The PDK used here is ASAP7 with modified .lib files: the timing, capacitance and power values were changed, while the .lef, .gds and wire RC files are unchanged. All results below are for the modified .lib, and differ from what the original PDK gives.

[src/rtl/display_scan.sv]
// Multiplexed scanner for a six-digit BCD clock display: one anode per slot,
// anti-ghost blanking at each slot start, per-frame digit snapshot and blinking.
module display_scan #(
    parameter int NUM_DIGITS = 6,
    parameter int SCAN_DIV   = 1000,
    parameter int BLANK_CYC  = 2
) (
    input  logic                      clk,
    input  logic                      rst,
    input  logic [4*NUM_DIGITS-1:0]   digits,
    input  logic [NUM_DIGITS-1:0]     blink_mask,
    input  logic                      blink_tick,
    output logic [6:0]                seg,
    output logic [NUM_DIGITS-1:0]     an,
    output logic                      frame_done
);

    localparam int PW = (SCAN_DIV > 1) ? $clog2(SCAN_DIV) : 1;
    localparam int IW = (NUM_DIGITS > 1) ? $clog2(NUM_DIGITS) : 1;
    localparam logic [PW-1:0] PRESC_LAST = PW'(SCAN_DIV - 1);
    localparam logic [IW-1:0] IDX_LAST   = IW'(NUM_DIGITS - 1);

    logic [PW-1:0]           presc;
    logic [IW-1:0]           idx;
    logic [4*NUM_DIGITS-1:0] snapshot;
    logic                    blink_phase;
    logic                    blink_active;
    logic                    reload;

    logic                    slot_end;
    logic                    frame_end;
    logic [3:0]              cur_digit;
    logic                    cur_mask;
    logic [6:0]              seg_next;
    logic [NUM_DIGITS-1:0]   an_next;

    function automatic logic [6:0] seg_decode(input logic [3:0] value);
        logic [6:0] pattern;
        case (value)
            4'd0:    pattern = 7'h40;
            4'd1:    pattern = 7'h79;
            4'd2:    pattern = 7'h24;
            4'd3:    pattern = 7'h30;
            4'd4:    pattern = 7'h19;
            4'd5:    pattern = 7'h12;
            4'd6:    pattern = 7'h02;
            4'd7:    pattern = 7'h78;
            4'd8:    pattern = 7'h00;
            4'd9:    pattern = 7'h10;
            default: pattern = 7'h3F;
        endcase
        return pattern;
    endfunction

    assign slot_end  = (presc == PRESC_LAST);
    assign frame_end = slot_end && (idx == IDX_LAST);

    // On the first cycle after reset the snapshot is still being loaded, so the
    // live inputs stand in for it; otherwise only the frozen frame is shown.
    always_comb begin
        cur_digit = 4'd0;
        cur_mask  = 1'b0;
        for (int i = 0; i < NUM_DIGITS; i++) begin
            if (idx == IW'(i)) begin
                cur_digit = reload ? digits[4*i +: 4] : snapshot[4*i +: 4];
                cur_mask  = blink_mask[i];
            end
        end
    end

    always_comb begin
        seg_next = 7'h7F;
        an_next  = '1;
        if (int'(presc) >= BLANK_CYC) begin
            seg_next = seg_decode(cur_digit);
            if (!(blink_active && cur_mask)) begin
                for (int i = 0; i < NUM_DIGITS; i++) begin
                    if (idx == IW'(i)) begin
                        an_next[i] = 1'b0;
                    end
                end
            end
        end
    end

    // The blink phase toggles immediately, but a slot only picks it up when it
    // starts, so a slot is either fully lit or fully dark.
    always_ff @(posedge clk) begin
        if (rst) begin
            presc        <= '0;
            idx          <= '0;
            snapshot     <= '0;
            blink_phase  <= 1'b0;
            blink_active <= 1'b0;
            reload       <= 1'b1;
            seg          <= 7'h7F;
            an           <= '1;
            frame_done   <= 1'b0;
        end else begin
            reload      <= 1'b0;
            blink_phase <= blink_phase ^ blink_tick;

            if (slot_end) begin
                presc        <= '0;
                idx          <= frame_end ? '0 : idx + IW'(1);
                blink_active <= blink_phase ^ blink_tick;
            end else begin
                presc <= presc + PW'(1);
            end

            if (reload || frame_end) begin
                snapshot <= digits;
            end

            seg        <= seg_next;
            an         <= an_next;
            frame_done <= frame_end;
        end
    end

endmodule
[config.mk]
export PLATFORM = asap7
export DESIGN_NAME = display_scan
export DESIGN_NICKNAME = d
export VERILOG_FILES = /design/src/rtl/display_scan.sv
export SDC_FILE = /design/constraint.sdc
export NUM_CORES = 1
export LEC_CHECK = 0
export BC_NLDM_LIB_FILES = /design/modified/asap7sc7p5t_AO_RVT_FF_nldm_211120.lib /design/modified/asap7sc7p5t_INVBUF_RVT_FF_nldm_220122.lib /design/modified/asap7sc7p5t_OA_RVT_FF_nldm_211120.lib /design/modified/asap7sc7p5t_SIMPLE_RVT_FF_nldm_211120.lib /design/modified/asap7sc7p5t_SEQ_RVT_FF_nldm_220123.lib
export CAP_MARGIN = 10
export CORE_MARGIN = 1.5
export CORE_UTILIZATION = 37
export CORNER = BC
export DETAILED_ROUTE_END_ITERATION = 6
export DONT_BUFFER_PORTS = 1
export GPL_TIMING_DRIVEN = 1
export PLACE_DENSITY = 0.57
export SLEW_MARGIN = 5
export SYNTH_ARGS = -nofsm -noshare
export SYNTH_HDL_FRONTEND = slang
export SYNTH_SLANG_ARGS = --single-unit
[constraint.sdc]
# times in ps, capacitances in fF
create_clock -name clk -period 250 [get_ports clk]
set_clock_uncertainty 15 [all_clocks]
set_input_delay 0 -clock clk [delete_from_list [all_inputs] [get_ports clk]]
set_output_delay 0 -clock clk [all_outputs]
set_load 5 [all_outputs]
[asap7_excerpts/config.mk]
# Some lines of asap7/config.mk
# The design's config.mk overrides what is set with ?=.
export DONT_USE_CELLS          = *x1p*_ASAP7* *xp*_ASAP7*
export DONT_USE_CELLS          += SDF* ICG*
export IO_PLACER_H             ?= M4
export IO_PLACER_V             ?= M5
export MIN_ROUTING_LAYER       ?= M2
export MIN_CLK_ROUTING_LAYER   ?= M4
export MAX_ROUTING_LAYER       ?= M7
[asap7_excerpts/tech.lef]
# Some lines of asap7/lef/asap7_tech_1x_201209.lef
LAYER M2
  TYPE ROUTING ;
  DIRECTION HORIZONTAL ;
  WIDTH 0.018 ;
  PITCH 0.045 0.036 ;
END M2
LAYER M3
  TYPE ROUTING ;
  DIRECTION VERTICAL ;
  PITCH 0.036 ;
  WIDTH 0.018 ;
END M3
LAYER M4
  TYPE ROUTING ;
  DIRECTION HORIZONTAL ;
  PITCH 0.048 ;
  WIDTH 0.024 ;
END M4
LAYER M5
  TYPE ROUTING ;
  DIRECTION VERTICAL ;
  PITCH 0.048 ;
  WIDTH 0.024 ;
END M5
LAYER M6
  TYPE ROUTING ;
  DIRECTION HORIZONTAL ;
  PITCH 0.064 ;
  WIDTH 0.032 ;
END M6
LAYER M7
  TYPE ROUTING ;
  DIRECTION VERTICAL ;
  PITCH 0.064 ;
  WIDTH 0.032 ;
  TYPE ROUTING ;
  DIRECTION VERTICAL ;
END M7
# Some lines of asap7/lef/asap7sc7p5t_28_R_1x_220121a.lef
SITE asap7sc7p5t
  CLASS CORE ;
  SIZE 0.054 BY 0.270 ;
END asap7sc7p5t
[asap7_excerpts/setRC.tcl]
# Some lines of asap7/setRC.tcl
# kohm/um and fF/um, for estimates until the routed wires are extracted.
set_layer_rc -layer M2 -resistance 4.62311E-02 -capacitance 1.84542E-01
set_layer_rc -layer M3 -resistance 3.63251E-02 -capacitance 1.53955E-01
set_layer_rc -layer M4 -resistance 2.03083E-02 -capacitance 1.89434E-01
set_layer_rc -layer M5 -resistance 1.93005E-02 -capacitance 1.71593E-01
set_layer_rc -layer M6 -resistance 1.18619E-02 -capacitance 1.76146E-01
set_layer_rc -layer M7 -resistance 1.25311E-02 -capacitance 1.47030E-01
set_wire_rc -signal -resistance 3.23151E-02 -capacitance 1.73323E-01
set_wire_rc -clock -resistance 5.13971E-02 -capacitance 1.44549E-01
[asap7_excerpts/modified/cells.lib]
/* modified .lib: these are not the original PDK's values */
/* Excerpt of the modified library that the flow read. It holds, for a selection of cell families,
   the type with the most instances after synthesis (run 1). It also covers part of the worst setup
   path after layout (run 1). Some of that path's arcs have their delay table, with only the index
   points near the path's slews and loads. Where several tables fit an arc's edges, the slowest sets
   its delay; tables that set no delay on this path are left out. The other tables are samples, cut
   to their first index points. Units and nominal conditions, the same in each file, are given once.
   Other cells, attributes and tables are omitted. */
/* /design/modified/asap7sc7p5t_AO_RVT_FF_nldm_211120.lib (modified) */
library (asap7sc7p5t_AO_RVT_FF_nldm_211120) {
  delay_model : table_lookup;
  capacitive_load_unit (1,ff);
  leakage_power_unit : "1pW";
  time_unit : "1ps";
  voltage_unit : "1V";
  input_threshold_pct_fall : 50;
  input_threshold_pct_rise : 50;
  nom_voltage : 0.77;
  output_threshold_pct_fall : 50;
  output_threshold_pct_rise : 50;
  slew_lower_threshold_pct_fall : 10;
  slew_lower_threshold_pct_rise : 10;
  slew_upper_threshold_pct_fall : 90;
  slew_upper_threshold_pct_rise : 90;
  lu_table_template (delay_template_7x7_x1) {
    variable_1 : input_net_transition;
    variable_2 : total_output_net_capacitance;
  }
  cell (AO21x1_ASAP7_75t_R) {
    area : 0.08748;
    leakage_power () {
      value : 83.6554;
    }
    pin (Y) {
      direction : output;
      function : "(A1 * A2) + (B)";
      max_capacitance : 46.08;
      timing () {
        related_pin : "A1";
        timing_sense : positive_unate;
        timing_type : combinational;
        cell_rise (delay_template_7x7_x1) {
          index_1 ("5, 10");
          index_2 ("0.72, 1.44, 2.88");
          values ( \
            "7.99858, 9.47414, 12.1171", \
            "8.5681, 10.0461, 12.6855" \
          );
        }
      }
    }
    pin (A1) {
      direction : input;
      capacitance : 0.911412;
    }
    pin (A2) {
      direction : input;
      capacitance : 0.932234;
    }
    pin (B) {
      direction : input;
      capacitance : 0.932661;
    }
  }
}
/* /design/modified/asap7sc7p5t_INVBUF_RVT_FF_nldm_220122.lib (modified) */
library (asap7sc7p5t_INVBUF_RVT_FF_nldm_211120) {
  lu_table_template (delay_template_7x7_x1) {
    variable_1 : input_net_transition;
    variable_2 : total_output_net_capacitance;
  }
  cell (BUFx2_ASAP7_75t_R) {
    area : 0.0729;
    leakage_power () {
      value : 64.3642;
    }
    pin (Y) {
      direction : output;
      function : "A";
      max_capacitance : 92.16;
    }
    pin (A) {
      direction : input;
      capacitance : 0.657828;
    }
  }
  cell (BUFx6f_ASAP7_75t_R) {
    area : 0.1458;
    pin (Y) {
      direction : output;
      function : "A";
      max_capacitance : 184.32;
      timing () {
        related_pin : "A";
        timing_sense : positive_unate;
        timing_type : combinational;
        cell_fall (delay_template_7x7_x1) {
          index_1 ("40, 80");
          index_2 ("5.76, 11.52, 23.04");
          values ( \
            "16.4907, 18.561, 22.1774", \
            "21.1213, 23.3478, 27.0907" \
          );
        }
      }
    }
    pin (A) {
      direction : input;
      capacitance : 1.5198;
    }
  }
  cell (INVx1_ASAP7_75t_R) {
    area : 0.04374;
    leakage_power () {
      value : 38.4871;
    }
    pin (Y) {
      direction : output;
      function : "!A";
      max_capacitance : 46.08;
      timing () {
        related_pin : "A";
        timing_sense : negative_unate;
        timing_type : combinational;
        cell_rise (delay_template_7x7_x1) {
          index_1 ("5, 10");
          index_2 ("0.72, 1.44, 2.88");
          values ( \
            "4.06697, 5.61338, 8.64149", \
            "5.22433, 6.9302, 9.94468" \
          );
        }
      }
    }
    pin (A) {
      direction : input;
      capacitance : 0.881994;
    }
  }
}
/* /design/modified/asap7sc7p5t_OA_RVT_FF_nldm_211120.lib (modified) */
library (asap7sc7p5t_OA_RVT_FF_nldm_211120) {
  lu_table_template (delay_template_7x7_x1) {
    variable_1 : input_net_transition;
    variable_2 : total_output_net_capacitance;
  }
  power_lut_template (power_template_7x7_x1) {
    variable_1 : input_transition_time;
    variable_2 : total_output_net_capacitance;
  }
  cell (OA211x2_ASAP7_75t_R) {
    area : 0.11664;
    leakage_power () {
      value : 106.574;
    }
    pin (Y) {
      direction : output;
      function : "(A1 * B * C) + (A2 * B * C)";
      max_capacitance : 92.16;
      timing () {
        related_pin : "B";
        timing_sense : positive_unate;
        timing_type : combinational;
        when : "(A1 * !A2 * C)";
        cell_rise (delay_template_7x7_x1) {
          index_1 ("10, 20");
          index_2 ("1.44, 2.88");
          values ( \
            "13.8631, 15.7592", \
            "15.2723, 17.1686" \
          );
        }
      }
      internal_power () {
        related_pin : "C";
        when : "(!A1 * A2 * B)";
        rise_power (power_template_7x7_x1) {
          index_1 ("5, 10, 20");
          index_2 ("1.44, 2.88, 5.76");
          values ( \
            "0.20559, 0.210965, 0.219237", \
            "0.203684, 0.208876, 0.21722", \
            "0.201317, 0.205704, 0.208263" \
          );
        }
      }
    }
    pin (A1) {
      direction : input;
      capacitance : 0.611518;
    }
    pin (A2) {
      direction : input;
      capacitance : 0.644573;
    }
    pin (B) {
      direction : input;
      capacitance : 0.493829;
    }
    pin (C) {
      direction : input;
      capacitance : 0.505405;
    }
  }
}
/* /design/modified/asap7sc7p5t_SIMPLE_RVT_FF_nldm_211120.lib (modified) */
library (asap7sc7p5t_SIMPLE_RVT_FF_nldm_250407) {
  lu_table_template (delay_template_7x7) {
    variable_1 : input_net_transition;
    variable_2 : total_output_net_capacitance;
  }
  power_lut_template (power_template_7x7) {
    variable_1 : input_transition_time;
    variable_2 : total_output_net_capacitance;
  }
  cell (AND2x2_ASAP7_75t_R) {
    area : 0.08748;
    cell_leakage_power : 101.442;
    leakage_power () {
      value : 101.442;
    }
    pin (Y) {
      direction : output;
      function : "(A * B)";
      max_capacitance : 92.16;
      timing () {
        related_pin : "A";
        timing_sense : positive_unate;
        timing_type : combinational;
        cell_rise (delay_template_7x7) {
          index_1 ("5, 10, 20");
          index_2 ("1.44, 2.88");
          values ( \
            "8.94248, 10.4737", \
            "9.53936, 11.0691", \
            "10.6046, 12.1425" \
          );
        }
      }
    }
    pin (A) {
      direction : input;
      capacitance : 0.639046;
    }
    pin (B) {
      direction : input;
      capacitance : 0.652022;
    }
  }
  cell (NAND2x1_ASAP7_75t_R) {
    area : 0.08748;
    cell_leakage_power : 51.8462;
    leakage_power () {
      value : 51.8462;
    }
    pin (Y) {
      direction : output;
      function : "(!A) + (!B)";
      max_capacitance : 46.08;
      timing () {
        related_pin : "A";
        timing_sense : negative_unate;
        timing_type : combinational;
        cell_fall (delay_template_7x7) {
          index_1 ("20, 40, 80");
          index_2 ("0.72, 1.44, 2.88, 5.76");
          values ( \
            "8.16553, 10.2209, 13.8531, 20.3443", \
            "9.5703, 12.1887, 16.5661, 23.976", \
            "10.6497, 14.1949, 19.9936, 29.131" \
          );
        }
      }
      internal_power () {
        related_pin : "B";
        rise_power (power_template_7x7) {
          index_1 ("5, 10");
          index_2 ("0.72, 1.44, 2.88");
          values ( \
            "0.139856, 0.152907, 0.16485", \
            "0.127557, 0.13888, 0.152052" \
          );
        }
      }
    }
    pin (A) {
      direction : input;
      capacitance : 1.40267;
    }
    pin (B) {
      direction : input;
      capacitance : 1.40471;
    }
  }
  cell (NOR2x1_ASAP7_75t_R) {
    area : 0.08748;
    cell_leakage_power : 35.3221;
    leakage_power () {
      value : 35.3221;
    }
    pin (Y) {
      direction : output;
      function : "(!A * !B)";
      max_capacitance : 46.08;
      timing () {
        related_pin : "A";
        timing_sense : negative_unate;
        timing_type : combinational;
        cell_rise (delay_template_7x7) {
          index_1 ("5, 10");
          index_2 ("0.72, 1.44");
          values ( \
            "4.11866, 5.26536", \
            "4.85846, 6.04176" \
          );
        }
      }
    }
    pin (A) {
      direction : input;
      capacitance : 1.3618;
    }
    pin (B) {
      direction : input;
      capacitance : 1.38024;
    }
  }
  cell (OR2x2_ASAP7_75t_R) {
    area : 0.08748;
    cell_leakage_power : 72.6233;
    leakage_power () {
      value : 72.6233;
    }
    pin (Y) {
      direction : output;
      function : "(A) + (B)";
      max_capacitance : 92.16;
    }
    pin (A) {
      direction : input;
      capacitance : 0.775061;
    }
    pin (B) {
      direction : input;
      capacitance : 0.772257;
    }
  }
  cell (OR4x2_ASAP7_75t_R) {
    area : 0.11664;
    pin (Y) {
      direction : output;
      function : "(A) + (B) + (C) + (D)";
      max_capacitance : 92.16;
      timing () {
        related_pin : "D";
        timing_sense : positive_unate;
        timing_type : combinational;
        cell_fall (delay_template_7x7) {
          index_1 ("5, 10");
          index_2 ("5.76, 11.52");
          values ( \
            "34.1085, 41.4078", \
            "34.79, 42.0887" \
          );
        }
      }
    }
    pin (A) {
      direction : input;
      capacitance : 0.886887;
    }
    pin (B) {
      direction : input;
      capacitance : 0.82886;
    }
    pin (C) {
      direction : input;
      capacitance : 0.825772;
    }
    pin (D) {
      direction : input;
      capacitance : 0.850115;
    }
  }
  cell (XOR2x2_ASAP7_75t_R) {
    area : 0.16038;
    cell_leakage_power : 135.639;
    leakage_power () {
      value : 135.639;
    }
    pin (Y) {
      direction : output;
      function : "(A * !B) + (!A * B)";
      max_capacitance : 92.16;
      timing () {
        related_pin : "A";
        timing_sense : non_unate;
        timing_type : combinational;
        cell_rise (delay_template_7x7) {
          index_1 ("5, 10");
          index_2 ("1.44, 2.88, 5.76");
          values ( \
            "15.0214, 16.7025, 19.5644", \
            "15.9756, 17.6594, 20.5206" \
          );
        }
      }
    }
    pin (A) {
      direction : input;
      capacitance : 1.13524;
    }
    pin (B) {
      direction : input;
      capacitance : 1.23318;
    }
  }
}
/* /design/modified/asap7sc7p5t_SEQ_RVT_FF_nldm_220123.lib (modified) */
library (asap7sc7p5t_SEQ_RVT_FF_nldm_220123) {
  lu_table_template (delay_template_7x7) {
    variable_1 : input_net_transition;
    variable_2 : total_output_net_capacitance;
  }
  power_lut_template (passive_power_template_7x1) {
    variable_1 : input_transition_time;
  }
  cell (DFFHQNx1_ASAP7_75t_R) {
    area : 0.2916;
    leakage_power () {
      value : 159.74;
    }
    pin (QN) {
      direction : output;
      function : "IQN";
      max_capacitance : 46.08;
      timing () {
        related_pin : "CLK";
        timing_sense : non_unate;
        timing_type : rising_edge;
        cell_rise (delay_template_7x7) {
          index_1 ("10, 20, 40");
          index_2 ("2.88, 5.76");
          values ( \
            "39.665, 47.8884", \
            "42.0036, 50.2099", \
            "45.3426, 53.5479" \
          );
        }
      }
    }
    pin (CLK) {
      direction : input;
      capacitance : 0.51679;
      internal_power () {
        when : "(!D * !QN)";
        fall_power (passive_power_template_7x1) {
          index_1 ("5, 10");
          values ( \
            "0.445262, 0.441668" \
          );
        }
      }
    }
    pin (D) {
      direction : input;
      capacitance : 0.615136;
    }
    ff (IQN,IQNN) {
      clocked_on : "CLK";
      next_state : "!D";
    }
  }
}
The following results are with the modified .lib, not the original.
# Word-level counts from Yosys, hierarchy flattened
# Memory sizes are Yosys's and may differ from the RTL's. A register that Yosys moved wholly into a read port is not among the register bits.
# Cells that the tools add are included.
# op_classes
reduce_logical	7
muxes	26
n_eq_ne	6
order_cmp	1
n_bitwise	2
add_sub_neg	2
# op_table
op	n
2-to-1 mux 4 bit	12
2-to-1 mux 1 bit	13
adder 10 x 1 -> 10 bit (second input constant)	1
== test 10 bit (second input constant)	1
greater-or-equal comparator 10 x 2 -> 1 bit (second input constant)	1
== test 3 x 2 -> 1 bit (second input constant)	2
== test 3 bit (second input constant)	2
OR reduction 2 bit	2
adder 3 x 1 -> 3 bit (second input constant)	1
== test 3 x 1 -> 1 bit (second input constant)	1
logical NOT 3 bit	1
2-to-1 mux 3 bit	1
OR reduction 3 bit	1
logical AND 1 bit	2
logical OR 1 bit	1
inverter 1 bit	1
XOR 1 bit	1
# word_totals
ff_bits	47
memories	1
in_bits	33
mem_bits_ro	112
# mem_list
memory	words	word_bits	rd	rd_ports_with_merged_regs	wr	line	rtl
(name not given)	16	7	1	1	0	39	case (value)

# Longest topological paths before layout
# Gate-level depths: netlist (run 1).
# depth
depth_word	9
mapped_depth	8
depth_no_buf	6

# Least setup slack after synthesis (run 1)
# No wires, ideal clock.
# synth_path
path_type	register to register
from	register presc[4]
to	register snapshot[4]
t_arrival_ps	169.7
slack_ps	51.9
path_stages_with_launch	8
required_time_ps	221.6
setup_ps	13.4
cell_sequence	DFFHQNx1 NAND2x1 OR4x1 OR4x2 OA21x2 BUFx4f NAND2x1 OA211x2
# synth_between
elab_chain_cells	3
# synth_rtl
element	line	rtl
start: declaration	23	logic [PW-1:0] presc;
start signal: assignment	108	presc <= presc + PW'(1);
== test 10 bit	55	assign slot_end = (presc == PRESC_LAST);
logical AND 1 bit	56	assign frame_end = slot_end && (idx == IDX_LAST);
logical OR 1 bit	111	if (reload || frame_end) begin
end signal: assignment	112	snapshot <= digits;
end: declaration	25	logic [4*NUM_DIGITS-1:0] snapshot;
# Every way passes these cells.
# A chain may end at the register's enable or synchronous reset.

# Worst setup path after layout (run 1)
# layout_path
from	register presc[3]
to	register snapshot[23]
# The elaborated chain is that of the path after synthesis.

# The excerpt's cells in the synthesized netlist (run 1)
# synth_cells_by_type
lib_cell	n	area_um2
NAND2x1	59	5.161
DFFHQNx1	54	15.746
OA211x2	37	4.316
INVx1	20	0.875
AND2x2	14	1.225
OR2x2	11	0.962
AO21x1	10	0.875
BUFx2	8	0.583
XOR2x2	3	0.481
BUFx6f	3	0.437
NOR2x1	3	0.262
OR4x2	1	0.117
other types (18)	77	9.040
total	300	40.080

# Slew, load and delay along the final worst setup path (run 1)
# With extracted wires. A load is pins plus wire; the timer also models wire resistance, so a delay can differ from the table's value at that load.
# layout_launch
path_type	register to register
launch_clock_arrival_ps	34.2
# layout_path_arcs
lib_cell	pins	edge_in_out	wire_delay_in_ps	input_slew_ps	load_cap_fF	arc_delay_ps
DFFHQNx1	CLK to QN	rise to rise	0.0	30.1	4.57	48.3
NAND2x1	A to Y	rise to fall	0.3	33.1	1.92	12.8
OR4x1	D to Y	fall to fall	0.2	16.0	1.00	24.0
OR4x2	D to Y	fall to fall	0.1	10.0	5.77	34.3
OA21x2	A2 to Y	fall to fall	0.9	21.0	21.81	28.5
BUFx6f	A to Y	fall to fall	4.1	44.2	12.45	17.8
NAND2x1	B to Y	fall to rise	3.6	16.5	0.74	10.0
OA211x2	B to Y	rise to rise	0.1	14.3	1.18	14.1
BUFx2	A to Y	rise to rise	0.1	7.2	0.90	9.2
BUFx2	A to Y	rise to rise	0.1	4.4	0.93	8.6
BUFx2	A to Y	rise to rise	0.1	4.4	0.68	8.3
# layout_capture
t_arrival_ps	259.9
required_time_ps	262.4
slack_ps	2.5

The following results are with the modified .lib, not the original.
==> reports/qor.txt, run 1 <==
Status: complete, no violations
Clk pwr share: 36.8%
CP startpoint: presc[3]
Max Cap Viol: 0
Die ar.: 180 um2
Worst r2r path cells: 10
Slew Viols, Final: 0
Maximum clock path buffer count: 2
CTS Hold Bufs: 103
Worst Setup End Kind: register
Final HPWL DP: 562 um
Crit path max fanout: 17
Slew HR: 60.2%
DP Area: 41.6 um2
Worst hold start: digits[8]
GRT Total Usage: 5.80%
CP Data Required Time: 262 ps
DRC viols: 0
Syn-to-layout area delta: 39.1%
Layout cell share with drive strength beyond 1: 58.3%
Synthesized area per cell: 0.134 um2
Slowest-stage cell, CP: DFFHQNx1
Critical path depth in cells: 10
DR vias: 3,429
Combinational share of power: 26.1%
Fmax: 4.04 GHz
Compound-gate portion of the synthesized area: 24.7%
Row cnt: 38
Synthesis Warnings: 1
GPL Wtd Cong: 0.514
Post-route ant nets: 0
Slowest stage delay, CP: 48 ps
Fin area: 55.7 um2
Num CTS Buffers: 5
Hold depth: 7
Final Hold Vio Count: 0
Xor/xnor share of the synthesized area: 2.00%
Post-synthesis adder-cell area fraction: 0%
WS Path Type: reg2reg
Crit-path most repeated cell: BUFx2
Post-CTS Resized: 0
Critical Path AT: 260 ps
Critical path cell sequence: NAND2x1, OR4x1, OR4x2, OA21x2, BUFx6f, NAND2x1, OA211x2, BUFx2, BUFx2, BUFx2
Post-CTS setup buffers: 0
Top Family by Delay on Critical Path: simple AND/OR/NAND/NOR gates
Yosys cell types: 30
Psw: 213 uW
Simple-Gate Fraction of Synth Area: 26.8%
Number of global-route vias before repair: 2,985
Least-Margin Pin Slew: 127 ps
Antenna Cells: 0
Post-synthesis sequential area ratio: 39.3%
Period utilization: 99.0%
Leakage: 31.0 nW
CTS tree: built
Chip width: 13.4 um
DR vias/cell: 6.22
Fillers: 554
DRT iter0 DRCs: 112
Final setup margin: 2.47 ps
Skew-Pair Late Insertion Delay: 34 ps
Core area: 106 um2
Hold crit path type: in2reg
First-pass GRT wire length: 1.37 mm
Final core utilization: 52.4%
Clock Pin Slew Worst Setup and Hold Paths: 30 ps
Port Buffer Count: 0
Pwr dens: 10,800 nW/um2
FF+latch count, synth: 54
DRT Wirelength: 905 um
Root buf cell: BUFx2
CTS sink cnt: 54
Pre-Repair DR Iteration Count: 4
Overflow after GRT: 0
Min Tclk post-route: 248 ps
Internal: 389 uW
Synth Flop Type: DFFHQNx1
Worst Path Buf+Inv: 4
Peak supply drop: 3.44 mV
Post-synthesis net count: 333
Share of synthesized registers carrying an async set or reset: 0%
DP Worst Slack: 32.5 ps
Largest net degree at the start of global routing: 49
Finish-stage setup viols: 0
Sw Ratio: 35.4%
Crit start category: register
Routed wire length per instance: 1.64 um
Flop pwr share: 37.1%
R2R Path Start: presc[3]
Vert. Die Dim: 13.4 um
Cell count after synthesis: 300
Htree depth: 2
Initial core utilization: 37.7%
Nets: 507
Post-Syn Area: 40.1 um2
Combinational family with the most area after synthesis: simple AND/OR/NAND/NOR gates
Io pins: 47
per-stage QoR:
stage | cells | hold slack [ps] | setup TNS, ps | total power [mW]
after floorplan | 300 | -23.3 | 0 | 0.326
after global placement | 368 | -22.9 | 0 | 0.330
after detailed placement | 368 | -22.9 | 0 | 0.330
after CTS | 479 | -31.2 | 0 | 0.582
after global routing | 551 | 0.789 | -1.05 | 0.624
final | 551 | 1.87 | 0 | 0.602
cell usage in the layout (no fill, tap or decap), types with 3 or more instances in the layout:
cell type	synthesis	final
BUFx3	4	6
AOI221x1	3	3
BUFx2	8	180
INVx1	20	20
AO21x1	10	10
XOR2x2	3	3
OA211x2	37	37
AO221x1	8	8
OA21x2	12	12
OAI21x1	4	4
AND4x1	4	4
OR3x1	7	7
OR2x2	11	11
AND2x2	14	14
DFFHQNx1	54	54
AND3x1	11	11
NAND2x1	59	59
OR4x1	8	8
BUFx6f	3	5
AO32x1	3	3
NOR2x1	3	3
Yosys cell counts (4+ instances only):
cell type | n | area, um2
OA211x2 | 37 | 4.32
OA21x2 | 12 | 1.22
AND2x2 | 14 | 1.22
AO21x1 | 10 | 0.875
AO221x1 | 8 | 1.17
INVx1 | 20 | 0.875
AND3x1 | 11 | 0.962
DFFHQNx1 | 54 | 15.7
OR2x2 | 11 | 0.962
BUFx2 | 8 | 0.583
BUFx3 | 4 | 0.350
OAI21x1 | 4 | 0.467
OR3x1 | 7 | 0.612
AND4x1 | 4 | 0.408
OR4x1 | 8 | 0.816
NAND2x1 | 59 | 5.16
cells by family after synthesis:
| logic type | after synthesis |
|---|---|
| AOI/OAI and AO/OA | 82 |
| xor gates and xnor gates | 5 |
| buffers and inverters | 39 |
| DFF | 54 |
| and+or+nand+nor | 120 |
flip-flops by register name, indices dropped and copies added (netlist names):
signal,count
an,6
frame_done,1
reload,1
snapshot,24
blink_phase,1
idx,3
blink_active,1
presc,10
seg,7
power by group through the flow:
stage                     clock (mW)  combinational (mW)  sequential, mW
after floorplan                    0              0.0951           0.231
final                          0.222               0.157           0.223
after global placement             0              0.0989           0.231
after CTS                      0.224               0.134           0.223
after detailed placement           0              0.0994           0.231
after global routing           0.234               0.165           0.225
per-layer routing:
layer	vias up	global-route usage, %	wire [um]
M1	1409	-	-
M2	1831	12.8	360
M3	156	11.4	443
M4	33	1.72	60
M5	0	2.29	41
M6	0	0	0
M7	-	0	0
path summary, 6_finish.rpt:
kind	end	slack (ps)
hold reg to reg	blink_active	27
setup / recovery	snapshot[23]	2
hold / removal	snapshot[8]	2
setup reg to reg	snapshot[23]	2
worst register-to-register path: stages, from the launching register on:
cell and delay [ps]:
DFFHQNx1 48, NAND2x1 13, OR4x1 24, OR4x2 34
OA21x2 29, BUFx6f 22, NAND2x1 14, OA211x2 14
BUFx2 9, BUFx2 9, BUFx2 8
layout make-up:
class / count / area (um2) / share of cell area [%]
inverter: 20 / 0.875 / 1.57
sequential: 54 / 15.7 / 28.3
multi-input combinational: 207 / 21.5 / 38.5
timing repair buffer: 186 / 14.0 / 25.1
tap: 76 / 2.22 / 3.98
clock buffer: 8 / 1.41 / 2.54
Note: power is estimated with default switching activity, not from simulation.
==> inputs of run 2 (changes only) <==
clock period = 315 ps   (was 250 ps; I/O delays follow)
The following results are with the modified .lib, not the original.
==> run 2 against run 1 <==
Against the previous run: utilization shrank 1.5 points; sequential share of layout area rose by 0.81 points; setup slack better by 41 ps; clock-buffer cell count is 2 lower; routed wire length shrank 0.22%; global-route usage about the same; non-clock buffer count fell by 8; via count is 2.9% lower; critical path depth did not move; critical path type unchanged.
==> reports/qor.txt, run 2 (synthesis gave the netlist of run 1 again) <==
Status: complete, no violations
Antenna Cells: 0
CTS sink cnt: 54
CP Data Required Time: 326 ps
M3 routed WL: 449 um
Clock Pin Slew Worst Setup and Hold Paths: 29 ps
Hold depth: 5
Port Buffer Count: 0
Slew Viols, Final: 0
Final setup TNS: 0 ps
Peak supply drop: 2.46 mV
CTS Hold Bufs: 104
DRT M2 WL: 344 um
Worst r2r path cells: 10
M4 wire len: 64 um
CTS tree: built
Worst r2r dst: snapshot[18]
Final Hold Vio Count: 0
Final core utilization: 50.9%
DRT iter0 DRCs: 90
Initial core utilization: 37.7%
Commonest cells after routing, fill and taps aside: BUFx2, NAND2x1, DFFHQNx1
RSZ-0062 raised after global routing: false
Final setup margin: 43.2 ps
Post-route ant nets: 0
Period utilization: 86.3%
Layout cell share with drive strength beyond 1: 57.6%
Post-CTS setup buffers: 0
Io pins: 47
Number of global-route vias before repair: 3,008
Min Tclk post-route: 272 ps
Pwr dens: 7740 nW/um2
Num CTS Buffers: 5
R2r setup slk: 43 ps
GRT Total Usage: 5.75%
Hold crit path type: in2reg
DRC viols: 0
DP Worst Slack: 69.8 ps
Max reg flops: 24
Skew-Pair Late Insertion Delay: 33 ps
Power consumption: 419 uW
Fmax: 3.68 GHz
Finish-stage setup viols: 0
Max Cap Viol: 0
Vert. Die Dim: 13.4 um
End of the worst hold path: an[4]
Post-CTS Resized: 0
DRT Wirelength: 903 um
Row cnt: 38
Root buf cell: BUFx2
Top Registers: snapshot (24), presc (10), seg (7)
Overflow after GRT: 0
Crit start category: register
Chip width: 13.4 um
Core area: 106 um2
Htree depth: 2
CP startpoint: presc[4]
Top sig layer: M5
Worst Setup End Kind: register
Least-Margin Pin Slew: 124 ps
Maximum clock path buffer count: 2
Final hold slack: 1.42 ps
Leakage: 29.6 nW
Die ar.: 180 um2
Crit path max fanout: 27
GPL Wtd Cong: 0.536
R2R Path Start: presc[4]
Final HPWL DP: 566 um
Routed wire length per instance: 1.66 um
Pre-Repair DR Iteration Count: 4
Largest net degree at the start of global routing: 34
Syn-to-layout area delta: 35.2%
First-pass GRT wire length: 1.36 mm
Commonest non-fill, non-tap cell in the layout: BUFx2
Biggest register: snapshot
WS Path Type: reg2reg
Worst hold start: blink_mask[5]
DR vias: 3,331
Critical Path AT: 282 ps
Fillers: 550
Nets: 499
DR vias/cell: 6.13
Slew HR: 61.4%
## run 2: stage by stage
| step | std cells | area (um2) |
|---|---|---|
| floorplan | 300 | 40.1 |
| global placement | 362 | 40.9 |
| detailed placement | 362 | 40.9 |
| CTS | 474 | 49.1 |
| global route | 543 | 54.2 |
| finish | 543 | 54.2 |
## run 2: worst max-delay path by stage
| stage | end | slack, ps | cells past startpoint |
|---|---|---|---|
| 2_1_floorplan | snapshot[4] | 117 | 7 |
| 3_3_place_gp | seg[5] | 74 | 7 |
| 3_5_place_dp | seg[5] | 70 | 6 |
| 4_1_cts | seg[2] | 60 | 10 |
| 5_1_grt | snapshot[23] | 39 | 10 |
| 6_report | snapshot[18] | 43 | 10 |
## run 2: power by group
part	internal (mW)	leakage, nW	switching, mW	total, mW
Sequential	0.165	8.76	0.0139	0.179
Clock	0.0289	0.408	0.0895	0.118
Combinational	0.0585	20.4	0.0630	0.122
Total	0.253	29.6	0.166	0.419
## run 2: metal layers
metal  up-vias  global-route usage (%)
M5           0                    3.04
M2        1761                    12.5
M6           0                       0
M1        1393                       -
M3         142                    11.1
M7           -                       0
M4          35                    1.39
## run 2: cell type report
class / count / area (um2) / share of cell area, %
Clock buffer: 6 / 0.539 / 0.996
Clock inverter: 2 / 0.160 / 0.296
Inverter: 20 / 0.875 / 1.61
Multi-Input combinational cell: 207 / 21.5 / 39.6
Sequential cell: 54 / 15.7 / 29.1
Tap cell: 76 / 2.22 / 4.09
Timing Repair Buffer: 178 / 13.2 / 24.3
## run 2: worst max-delay path: stages (launching register included)
cell and delay [ps]:
DFFHQNx1 52, NAND2x1 15, OR4x1 24, OR4x2 34
OA21x2 34, BUFx6f 23, NAND2x1 12, OA211x2 13
BUFx2 9, BUFx2 9, BUFx2 8
==> inputs of run 3 (changes only) <==
PLACE_DENSITY = 0.54   (was 0.57)
The following results are with the modified .lib, not the original.
==> run 3 against run 2 <==
Against the previous run: sequential power hardly changed; sequential cell count stayed put; combinational power hardly changed; sequential share of layout area is 0.055 points higher; critical endpoint is now snapshot[7]; largest power group unchanged.
==> reports/qor.txt, run 3 (synthesis gave the netlist of run 1 again) <==
Chip width: 13.4 um
DP Worst Slack: 63.4 ps
Root buf cell: BUFx2
Row cnt: 38
Clk pwr share: 27.6%
Clock Pin Slew Worst Setup and Hold Paths: 31 ps
GRT M3 Usage: 11.7%
Routed wire length per instance: 1.70 um
Top Usage Layer GRT: M2
Fmax: 3.70 GHz
GRT Total Usage: 5.81%
WS Path Type: reg2reg
Slowest stage delay, CP: 69 ps
Worst r2r path cells: 9
Finish-stage setup viols: 0
DRC viols: 0
DR vias: 3,346
Crit path max fanout: 25
CTS tree: built
DRT iter0 DRCs: 86
Pre-Repair DR Iteration Count: 3
Peak supply drop: 3.03 mV
End of the worst hold path: an[0]
DR vias/cell: 6.15
Slowest-stage cell, CP: DFFHQNx1
Worst hold start: blink_mask[5]
R2R Path Start: idx[1]
Post-route ant nets: 0
Io pins: 47
Layout cell share with drive strength beyond 1: 57.7%
Port Buffer Count: 0
Psw: 171 uW
Antenna Cells: 0
Hold crit path type: in2reg
Final core utilization: 50.8%
CP Data Required Time: 327 ps
Least-Margin Pin Slew: 125 ps
Critical path cell sequence: INVx1, OR3x1, OA21x2, BUFx6f, NAND2x1, OA211x2, BUFx2, BUFx2, BUFx2
Crit-path most repeated cell: BUFx2
Top Registers: snapshot (24), presc (10), seg (7)
Die ar.: 180 um2
M4 GRT Util: 1.81%
Max Cap Viol: 0
First-pass GRT wire length: 1.36 mm
Sw Ratio: 41.1%
Initial core utilization: 37.7%
Worst r2r dst: snapshot[7]
GPL Wtd Cong: 0.528
Vert. Die Dim: 13.4 um
CTS sink cnt: 54
Final HPWL DP: 574 um
Max reg flops: 24
Biggest register: snapshot
Commonest cells after routing, fill and taps aside: BUFx2, NAND2x1, DFFHQNx1
Pwr dens: 7690 nW/um2
Min Tclk post-route: 270 ps
Slew Viols, Final: 0
Number of global-route vias before repair: 2,955
Leakage: 29.5 nW
Status: complete, no violations
Overflow after GRT: 0
GRT M2 Usage: 12.2%
CP startpoint: idx[1]
Nets: 500
Maximum clock path buffer count: 2
Combinational share of power: 29.6%
Flop pwr share: 42.8%
Syn-to-layout area delta: 34.9%
R2r setup slk: 45 ps
Period utilization: 85.7%
Crit start category: register
RSZ-0062 raised after global routing: false
Critical Path AT: 282 ps
Final Hold Vio Count: 0
Htree depth: 2
Slew HR: 61.1%
Hold depth: 5
Worst Setup End Kind: register
Internal: 245 uW
DRT Wirelength: 923 um
Largest net degree at the start of global routing: 34
Final setup margin: 44.9 ps
Final hold slack: 1.55 ps
Core area: 106 um2
Final setup TNS: 0 ps
Num CTS Buffers: 5
Commonest non-fill, non-tap cell in the layout: BUFx2
Skew-Pair Late Insertion Delay: 36 ps
## run 3: cell types whose count changed in the layout (fill, tap and decap cells not counted)
cell,previous run,this run
BUFx2,178,181
BUFx3,3,2
BUFx6f,2,1
BUFx8,1,0
INVx2,0,1
INVx4,1,0
INVx6,0,1
## run 3: worst max-delay path, delay by kind of cell, from the launching register on
kind	cells	cell delay, ps
buffers and inverters	5	83
DFF	1	69
AOI/OAI and AO/OA	2	46
and+or+nand+nor	2	40
## run 3: power by group through the flow
| stage | sequential (mW) | combinational [mW] | clock (mW) |
|---|---|---|---|
| floorplan | 0.183 | 0.0755 | 0 |
| global placement | 0.184 | 0.0763 | 0 |
| detailed placement | 0.184 | 0.0768 | 0 |
| CTS | 0.178 | 0.104 | 0.118 |
| global route | 0.179 | 0.129 | 0.124 |
| finish | 0.178 | 0.123 | 0.115 |
## run 3: stage by stage
step           total power [mW]  area [um2]  instances
2_1_floorplan             0.259        40.1        300
3_3_place_gp              0.260        40.6        360
3_5_place_dp              0.261        40.6        360
4_1_cts                   0.400        48.8        471
5_1_grt                   0.432        54.1        544
6_report                  0.416        54.1        544
## run 3: final cells by class
class | instances | area [um2]
tap | 76 | 2.22
clock buffer | 5 | 0.365
multi-input combinational | 207 | 21.5
timing repair buffer | 179 | 13.2
inverter | 20 | 0.875
clock inverter | 3 | 0.248
sequential | 54 | 15.7
fill | 583 | 52.3
## run 3: metal layers
layer  wire length [um]  vias up
M1                    -     1395
M2                  373     1804
M3                  455      110
M4                   45       37
M5                   48        0
M6                    0        0
M7                    0        -
## run 3: worst max path at each step
stage	to	slack (ps)	cells after the start
6_report	snapshot[7]	45	9
5_1_grt	snapshot[23]	36	9
4_1_cts	seg[5]	54	7
3_5_place_dp	seg[5]	63	6
3_3_place_gp	seg[5]	63	6
2_1_floorplan	snapshot[4]	117	7
## run 3: repair_timing
item	in CTS	in global routing
hold buffers	103	73
hold endpoints to repair	46	22
endpoints found under the setup margin	0	0
gates resized for setup	0	0
setup buffers	0	0
